File: config.mk
export PLATFORM = ihp-sg13g2
export DESIGN_NAME = rc_pwm_width_capture
export DESIGN_NICKNAME = d
export VERILOG_FILES = /design/src/rtl/rc_pwm_pkg.sv /design/src/rtl/sync_edge_detect.sv /design/src/rtl/rc_pwm_width_capture.sv
export SDC_FILE = /design/constraint.sdc
export NUM_CORES = 1
export LEC_CHECK = 0
export ABC_AREA = 1
export BUFFER_PORTS_ARGS = -buffer_cell sg13g2_buf_2
export CAP_MARGIN = 20
export CORE_ASPECT_RATIO = 0.7
export CORE_MARGIN = 20
export CORE_UTILIZATION = 51
export DETAILED_ROUTE_END_ITERATION = 6
export HOLD_SLACK_MARGIN = 0.1
export PLACE_DENSITY_LB_ADDON = 0.15
export SYNTH_ARGS = -nofsm -noshare
export SYNTH_HDL_FRONTEND = slang
export SYNTH_SLANG_ARGS = --single-unit
File: constraint.sdc
create_clock -name clk -period 1.3 [get_ports clk]
set_input_delay 0.195 -clock clk [delete_from_list [all_inputs] [get_ports clk]]
set_output_delay 0.195 -clock clk [all_outputs]
set_load 0.005 [all_outputs]
File: src/rtl/rc_pwm_pkg.sv
// Shared definitions for the RC PWM width-capture block and the mode-switch logic.
// Tick constants are in width ticks unless stated otherwise.
package rc_pwm_pkg;

  typedef enum logic [1:0] {
    IDLE    = 2'd0,
    MEASURE = 2'd1,
    STUCK   = 2'd2
  } state_t;

  localparam int TICK_DIV         = 500;   // clk cycles per tick (50 MHz -> 10 us)
  localparam int MIN_TICKS        = 50;
  localparam int MAX_TICKS        = 250;
  localparam int TIMEOUT_TICKS    = 5000;
  localparam int SWITCH_THRESHOLD = 150;

endpackage

File: src/rtl/sync_edge_detect.sv
// Two-flop synchroniser plus an edge flop; rise/fall share the same latency.
// Edges are suppressed until the chain holds post-reset samples, so a line that is
// already high when reset releases never looks like a fresh rising edge.
module sync_edge_detect (
  input  logic clk,
  input  logic rst_n,
  input  logic din,
  output logic level,
  output logic rise,
  output logic fall
);

  logic       s1;
  logic       s2;
  logic       s3;
  logic [1:0] fill;
  logic       filled;

  always_ff @(posedge clk or negedge rst_n) begin
    if (!rst_n) begin
      s1   <= 1'b0;
      s2   <= 1'b0;
      s3   <= 1'b0;
      fill <= 2'd0;
    end else begin
      s1 <= din;
      s2 <= s1;
      s3 <= s2;
      if (fill != 2'd3) fill <= fill + 2'd1;
    end
  end

  assign filled = (fill == 2'd3);
  assign level  = s2;
  assign rise   = filled &  s2 & ~s3;
  assign fall   = filled & ~s2 &  s3;

endmodule

File: src/rtl/rc_pwm_width_capture.sv
// Measures the high time of one RC PWM channel in ticks, rejects glitches and
// over-long pulses, and drops the width to 0 when no accepted pulse arrives in time.
module rc_pwm_width_capture #(
  parameter int TICK_DIV      = rc_pwm_pkg::TICK_DIV,
  parameter int MIN_TICKS     = rc_pwm_pkg::MIN_TICKS,
  parameter int MAX_TICKS     = rc_pwm_pkg::MAX_TICKS,
  parameter int TIMEOUT_TICKS = rc_pwm_pkg::TIMEOUT_TICKS
) (
  input  logic       clk,
  input  logic       rst_n,
  input  logic       pwm_in,
  output logic [7:0] pulse_width,
  output logic       width_valid,
  output logic       signal_ok,
  output logic       glitch,
  output logic [1:0] fsm_state
);

  import rc_pwm_pkg::*;

  localparam int PW = (TICK_DIV > 1) ? $clog2(TICK_DIV) : 1;

  logic          level;
  logic          rise;
  logic          fall;
  logic [PW-1:0] presc;
  logic          tick;
  logic [7:0]    count;
  logic [8:0]    count_eff;
  logic [15:0]   to_cnt;
  state_t        state;
  state_t        state_next;
  logic          accept;
  logic          reject;

  sync_edge_detect u_sync (
    .clk   (clk),
    .rst_n (rst_n),
    .din   (pwm_in),
    .level (level),
    .rise  (rise),
    .fall  (fall)
  );

  assign tick = (presc == PW'(TICK_DIV - 1));

  always_ff @(posedge clk or negedge rst_n) begin
    if (!rst_n)    presc <= '0;
    else if (rise) presc <= '0;
    else if (tick) presc <= '0;
    else           presc <= presc + 1'b1;
  end

  always_ff @(posedge clk or negedge rst_n) begin
    if (!rst_n)                           count <= 8'd0;
    else if (rise)                        count <= 8'd0;
    else if (state == MEASURE && tick)    count <= count + 8'd1;
  end

  // A tick landing in the same cycle as the fall is a completed tick, so it counts.
  assign count_eff = {1'b0, count} + {8'd0, tick};

  always_ff @(posedge clk or negedge rst_n) begin
    if (!rst_n) state <= IDLE;
    else        state <= state_next;
  end

  always_comb begin
    state_next = state;
    accept     = 1'b0;
    reject     = 1'b0;
    case (state)
      IDLE: begin
        if (rise) state_next = MEASURE;
      end
      MEASURE: begin
        if (fall) begin
          state_next = IDLE;
          if (count_eff < 9'(MIN_TICKS))       reject = 1'b1;
          else if (count_eff <= 9'(MAX_TICKS)) accept = 1'b1;
          else                                 reject = 1'b1;
        end else if (count_eff == 9'(MAX_TICKS + 1)) begin
          reject     = 1'b1;
          state_next = STUCK;
        end
      end
      STUCK: begin
        if (!level) state_next = IDLE;
      end
      default: state_next = IDLE;
    endcase
  end

  assign fsm_state = state;

  // Acceptance takes priority over a timeout landing in the same cycle.
  always_ff @(posedge clk or negedge rst_n) begin
    if (!rst_n) begin
      pulse_width <= 8'd0;
      width_valid <= 1'b0;
      signal_ok   <= 1'b0;
      glitch      <= 1'b0;
      to_cnt      <= 16'd0;
    end else begin
      width_valid <= 1'b0;
      glitch      <= reject;
      if (accept) begin
        pulse_width <= count_eff[7:0];
        width_valid <= 1'b1;
        signal_ok   <= 1'b1;
        to_cnt      <= 16'd0;
      end else if (tick && to_cnt != 16'(TIMEOUT_TICKS)) begin
        to_cnt <= to_cnt + 16'd1;
        if (to_cnt == 16'(TIMEOUT_TICKS - 1)) begin
          signal_ok   <= 1'b0;
          pulse_width <= 8'd0;
        end
      end
    end
  end

endmodule
==> results of run 1 <==
## layout make-up
cell class	instances	area [µm²]	share of cell area, %
multi-input combinational	220	2180	33.6
clock inverter	5	27.2	0.420
timing repair buffer	148	1330	20.5
sequential	51	2510	38.7
inverter	45	305	4.71
clock buffer	9	131	2.02
## metrics by stage
step / utilization [%] / instances / hold WS [ns] / setup WS (ns)
after floorplan: - / 322 / 0.184 / -0.0604
after global placement: 63.2 / 440 / 0.190 / -0.204
after detailed placement: 63.2 / 440 / 0.187 / -0.226
after CTS: 67.1 / 474 / 0.134 / -0.210
after global routing: 69.4 / 478 / 0.120 / -0.378
final: 69.4 / 478 / 0.142 / -0.255
## synth_stat cells (5+ instances only)
library cell	number
dfrbpq_1	51
inv_1	39
nor2_1	41
a221oi_1	5
nor3_2	12
nand2_1	47
nand3_1	31
a21oi_1	7
nor3_1	20
xnor2_1	6
nand2_2	20
o21ai_1	5
## per-layer routing
metal / GRT usage [%] / part of all wire [%] / vias up
Metal1: - / - / 1391
Metal2: 15.5 / 50 / 1158
Metal3: 12.2 / 50 / 23
Metal4: 0.0229 / 0.46 / 2
Metal5: 0 / 0.043 / -
## worst max-delay path, delay by kind of cell (launching register included)
family	cells	cell delay [ns]
buf+inv	4	0.31
simple gates	12	0.93
flops	1	0.20
## worst paths after layout
path	start	to	slack, ns
max	presc[3]$_DFF_PN0_	pulse_width[5]$_DFFE_PN0P_	-0.26
min	rst_n	to_cnt[5]$_DFFE_PN0P_	0.14
max reg2reg	presc[3]$_DFF_PN0_	pulse_width[5]$_DFFE_PN0P_	-0.26
min reg2reg	u_sync.s1$_DFF_PN0_	u_sync.level$_DFF_PN0_	0.20
max in group asynchronous	rst_n	presc[4]$_DFF_PN0_	0.73
min in group clk	u_sync.s1$_DFF_PN0_	u_sync.level$_DFF_PN0_	0.20
## power groups by stage
stage               registers, mW  clock network (mW)  logic (mW)
floorplan                    2.24                   0       0.105
global placement             2.24                   0       0.212
detailed placement           2.25                   0       0.217
CTS                          2.22               0.624       0.224
global route                 2.22               0.672       0.268
finish                       2.22               0.613       0.238
## registers in the layout, indices dropped and copies added (netlist names)
| signal | flops |
|---|---|
| u_sync.level | 1 |
| signal_ok | 1 |
| presc | 9 |
| width_valid | 1 |
| pulse_width | 8 |
| glitch | 1 |
| count | 8 |
| u_sync.s3 | 1 |
| to_cnt | 16 |
| fsm_state | 2 |
| u_sync.s1 | 1 |
| u_sync.fill | 2 |
## timing repair
action / CTS / global route
endpoints found under the setup margin: 36 / 36
resized for setup: 16 / 34
pin swaps: 11 / 21
hold endpoints to repair: 1 / 0
setup buffers: 39 / 9
hold buffers: 1 / 0
## logic make-up (layout without fill, tap and decap cells)
| kind of cell | count (synthesis) | count (layout) | share of synthesized area (%) |
|---|---|---|---|
| and+or+nand+nor | 195 | 195 | 35.6 |
| DFF | 51 | 51 | 50.3 |
| buffers and inverters | 51 | 207 | 8.07 |
| AOI/OAI and AO/OA | 18 | 18 | 3.87 |
| xor gates and xnor gates | 6 | 6 | 1.75 |
| muxes | 1 | 1 | 0.365 |
==> results.txt, run 1 <==
WP data arrival -> 1.67 ns
Setup Skew -> 0.00892 ns
Status -> complete, but fails checks
Post-synthesis cell count -> 322
Layout area overhead -> 30.4%
Antenna viol nets, final -> 0
Largest net degree at the start of global routing -> 9
Boundary Pins -> 16
R2R depth -> 16
Final nets -> 478
Sequential area share after synthesis -> 50.3%
FP Rows -> 21
Die width -> 158 µm
Max-slew violations -> 0
Syn nets -> 325
CTS Root Cell -> buf_4
CTS Buf Count -> 9
WP data required -> 1.42 ns
Cell Area, Synth -> 4970 µm²
Setup Total Neg Slack -> -6.12 ns
Seq pwr share -> 72.3%
CP most frequent cell -> nand2_2
Skew-Pair Late Insertion Delay -> 0.24 ns
Yosys top cell by area -> dfrbpq_1
Failing checks -> negative setup slack
Yosys reg bits -> 51
Clock power frac -> 20.0%
Endpoints failing hold -> 0
Setup violators final -> 30
Routed vias -> 2,574
Vias in the first global route -> 2,776
First-pass GRT wire length -> 15,600 µm
Fillers -> 454
DRC violations left -> 0
Worst-path cell chain -> inv_4 > nand2_2 > nor3_2 > nand3_1 > nand2_1 > nand2_2 > buf_2 > nand2_2 > nand3_1 > nand2_2 > nand2_2 > nand3_1 > buf_8 > buf_8 > nand3_1 > nand2_2
Maximum VDD drop -> 7.89 mV
Final WS setup -> -0.255 ns
Final Power -> 3.07 mW
Routed wire per std cell -> 19.5 µm
Net Switching -> 0.514 mW
Logic pwr share -> 7.7%
Kind of critical path -> reg2reg
Main area contributors after synthesis -> dfrbpq_1 50%, nand2_1 6.9%, nor2_1 6.0%
Critical Path End Type -> flip-flop
Wire length on Metal4 -> 43 µm
Worst slew margin -> 90.7%
Leak -> 218 nW
Crit start category -> flip-flop
CTS tree -> built
Minimum clock period -> 1.56 ns
Post-synthesis average cell area -> 15.4 µm²
Synth cell types -> 29
Crit path max-delay cell type -> dfrbpq_2
Area share of the largest cell type after synthesis -> 50.3%
Core Area -> 9340 µm²
1st-iter DRT viols -> 90
PortBufs -> 15
RSZ-0062 raised after global routing -> yes
Clk sink count -> 51
DRT Metal2 WL -> 4620 µm
Chip Height -> 123 µm
Ys flop type -> dfrbpq_1
Finished layout cell area -> 6480 µm²
Warnings from Yosys -> 1
Well-tap cell count -> 0
Crit share post-route -> 120%
H-tree depth -> 3
Clk buf depth -> 2
Share of layout cells above drive strength 1 -> 25.3%
Crit-path max FO -> 6
GR Util All Layers -> 6.88%
MaxCap Viol Count -> 0
Commonest non-fill, non-tap cell in the layout -> buf_1
GPL Wtd Cong -> 0.475
Post-place instance area -> 5900 µm²
Ant diodes -> 0
Slowest Stage Delay on Critical Path -> 0.20 ns
Initial core utilization -> 53.2%
Total gr overflow -> 0
Max-fanout violation count -> 0
Drt pass-1 iters -> 4
Actual slew at the worst max-slew pin -> 0.233 ns
Initial antenna violation count -> 0
Most frequent cells in the layout -> 113 x buf_1, 45 x dfrbpq_1, 42 x inv_1
Dpl hpwl -> 7140 µm
Sw Share -> 16.7%
Cell internal pwr -> 2.56 mW
Worst Hold Class -> in2async
Die ar. -> 19,400 µm²
Clock slew at reported path FFs -> 0.05 ns
Metal3 WL post-DR -> 4650 µm
Power per cell area -> 474 nW/µm²
Via density -> 5.38
FMAX -> 643 MHz
Detailed Route WL -> 9320 µm
Note: power is estimated with default switching activity, not from simulation.
==> run 2: changes to the inputs <==
--- a/config.mk
+++ b/config.mk
@@ -7,13 +7,14 @@
 export LEC_CHECK = 0
 export ABC_AREA = 1
 export BUFFER_PORTS_ARGS = -buffer_cell sg13g2_buf_2
-export CAP_MARGIN = 20
+export CAP_MARGIN = 30
 export CORE_ASPECT_RATIO = 0.7
 export CORE_MARGIN = 20
 export CORE_UTILIZATION = 51
 export DETAILED_ROUTE_END_ITERATION = 6
 export HOLD_SLACK_MARGIN = 0.1
 export PLACE_DENSITY_LB_ADDON = 0.15
+export RECOVER_POWER = 25
 export SYNTH_ARGS = -nofsm -noshare
 export SYNTH_HDL_FRONTEND = slang
 export SYNTH_SLANG_ARGS = --single-unit
==> results.txt, run 2 (synthesis results as in run 1) <==
Status -> complete, but fails checks (unchanged)
Failing checks -> negative setup slack (unchanged)
Detailed Route WL -> 9320 µm (about the same)
Total gr overflow -> 0 (unchanged)
Chip Height -> 123 µm (unchanged)
Worst Hold Class -> in2async (unchanged)
Largest register by flop count -> to_cnt (unchanged)
H-tree depth -> 3 (unchanged)
CTS tree -> built (unchanged)
Initial antenna violation count -> 0 (unchanged)
Layout area overhead -> 30.2% (was 30.4%)
Finished Layout Cells -> 478 (unchanged)
Ant diodes -> 0 (unchanged)
GPL Wtd Cong -> 0.475 (unchanged)
Finished layout cell area -> 6470 µm² (was 6480 µm²)
Endpoints failing hold -> 0 (unchanged)
Critical Path End Type -> flip-flop (unchanged)
Well-tap cell count -> 0 (unchanged)
Vias in the first global route -> 2,776 (unchanged)
1st-iter DRT viols -> 90 (unchanged)
Share of layout cells above drive strength 1 -> 24.7% (was 25.3%)
Kind of critical path -> reg2reg (unchanged)
Skew-Pair Late Insertion Delay -> 0.24 ns (about the same)
FMAX -> 643 MHz (about the same)
PortBufs -> 15 (unchanged)
Die width -> 158 µm (unchanged)
DRC violations left -> 0 (unchanged)
Die ar. -> 19,400 µm² (unchanged)
Crit path max-delay cell type -> dfrbpq_2 (unchanged)
Worst slew margin -> 90.7% (about the same)
Max-fanout violation count -> 0 (unchanged)
GR Util All Layers -> 6.88% (unchanged)
Clk sink count -> 51 (unchanged)
WP data required -> 1.42 ns (about the same)
Crit-path max FO -> 6 (unchanged)
Finished Core Util -> 69.3% (was 69.4%)
CTS Buf Count -> 9 (unchanged)
Most frequent cells in the layout -> 116 x buf_1, 45 x dfrbpq_1, 42 x inv_1 (was 113 x buf_1, 45 x dfrbpq_1, 42 x inv_1)
Worst-path cell chain -> inv_4 > nand2_2 > nor3_2 > nand3_1 > nand2_1 > nand2_2 > buf_2 > nand2_2 > nand3_1 > nand2_2 > nand2_2 > nand3_1 > buf_8 > buf_8 > nand3_1 > nand2_2 (unchanged)
MaxCap Viol Count -> 0 (unchanged)
Minimum clock period -> 1.55 ns (was 1.56 ns)
Power per cell area -> 475 nW/µm² (was 474 nW/µm²)
Boundary Pins -> 16 (unchanged)
WP data arrival -> 1.67 ns (about the same)
Routed vias -> 2,570 (was 2,574)
Crit start category -> flip-flop (unchanged)
Largest registers -> to_cnt x16, presc x9 (unchanged)
Antenna viol nets, final -> 0 (unchanged)
Setup violators final -> 30 (unchanged)
Final WS setup -> -0.254 ns (was -0.255 ns)
RSZ-0062 raised after global routing -> yes (unchanged)
Core Area -> 9340 µm² (unchanged)
CTS Root Cell -> buf_4 (unchanged)
Dpl hpwl -> 7140 µm (unchanged)
Max-slew violations -> 0 (unchanged)
Via density -> 5.38 (about the same)
Slowest Stage Delay on Critical Path -> 0.20 ns (about the same)
Max reg flops -> 16 (unchanged)
Buf/Inv on CP -> 4 (unchanged)
Family with the most delay on the worst path -> simple AND/OR/NAND/NOR gates (unchanged)
Setup Skew -> 0.00862 ns (was 0.00892 ns)
Leak -> 218 nW (about the same)
Initial core utilization -> 53.2% (unchanged)
Actual slew at the worst max-slew pin -> 0.233 ns (about the same)
WHS -> 0.168 ns (was 0.142 ns)
FP Rows -> 21 (unchanged)
First-pass GRT wire length -> 15,600 µm (unchanged)
Maximum VDD drop -> 7.86 mV (was 7.89 mV)
Clk buf depth -> 2 (unchanged)
Crit share post-route -> 120% (about the same)
DP Cell Count -> 440 (unchanged)
Clock slew at reported path FFs -> 0.05 ns (about the same)
Final nets -> 478 (unchanged)
Drt pass-1 iters -> 4 (unchanged)
CP most frequent cell -> nand2_2 (unchanged)
Largest net degree at the start of global routing -> 9 (unchanged)
Routed wire per std cell -> 19.5 µm (about the same)
Final Power -> 3.07 mW (about the same)
Fillers -> 455 (was 454)
Post-place instance area -> 5900 µm² (unchanged)
Commonest non-fill, non-tap cell in the layout -> buf_1 (unchanged)
run 2: cell type report:
cell class	instances	area [µm²]	area share, %
Clock inverter	5	27.2	0.421
Sequential cell	51	2510	38.8
Multi-Input combinational cell	220	2180	33.6
Clock buffer	9	131	2.02
Inverter	45	305	4.71
Timing Repair Buffer	148	1320	20.4
run 2: path summary, 6_finish.rpt:
path | from | end | slack (ns) | cells past startpoint
worst min-delay path | rst_n | to_cnt[4]$_DFFE_PN0P_ | 0.17 | 1
worst max register to register | presc[3]$_DFF_PN0_ | pulse_width[5]$_DFFE_PN0P_ | -0.25 | 16
min in group clk | u_sync.s1$_DFF_PN0_ | u_sync.level$_DFF_PN0_ | 0.20 | 0
worst max-delay path | presc[3]$_DFF_PN0_ | pulse_width[5]$_DFFE_PN0P_ | -0.25 | 16
worst min register to register | u_sync.s1$_DFF_PN0_ | u_sync.level$_DFF_PN0_ | 0.20 | 0
max in group asynchronous | rst_n | presc[4]$_DFF_PN0_ | 0.60 | 3
run 2: timing repair:
action                                  4_1_cts  5_1_grt
hold buffers                                  1        0
gates cloned                                  0        0
setup buffers                                39        9
endpoints found under the hold margin         1        0
endpoints found under the setup margin       36       36
gates resized for setup                      16       34
pin swaps                                    11       21
run 2: layer usage:
metal / up-vias / track usage (%) / wire length [µm]
Metal4: 0 / 0.0229 / 60
Metal3: 25 / 12.2 / 4650
Metal2: 1154 / 15.5 / 4620
Metal5: - / 0 / 0
Metal1: 1391 / - / -
run 2: stage by stage:
stage,setup slack [ns],setup TNS (ns)
finish,-0.254,-6.09
floorplan,-0.0604,-0.819
detailed placement,-0.226,-5.74
global route,-0.378,-10.14
global placement,-0.204,-4.74
CTS,-0.210,-5.14
run 2: power breakdown:
group / internal (mW) / total [mW] / switching (mW)
Combinational: 0.102 / 0.236 / 0.134
Clock: 0.267 / 0.613 / 0.346
Sequential: 2.19 / 2.22 / 0.0343
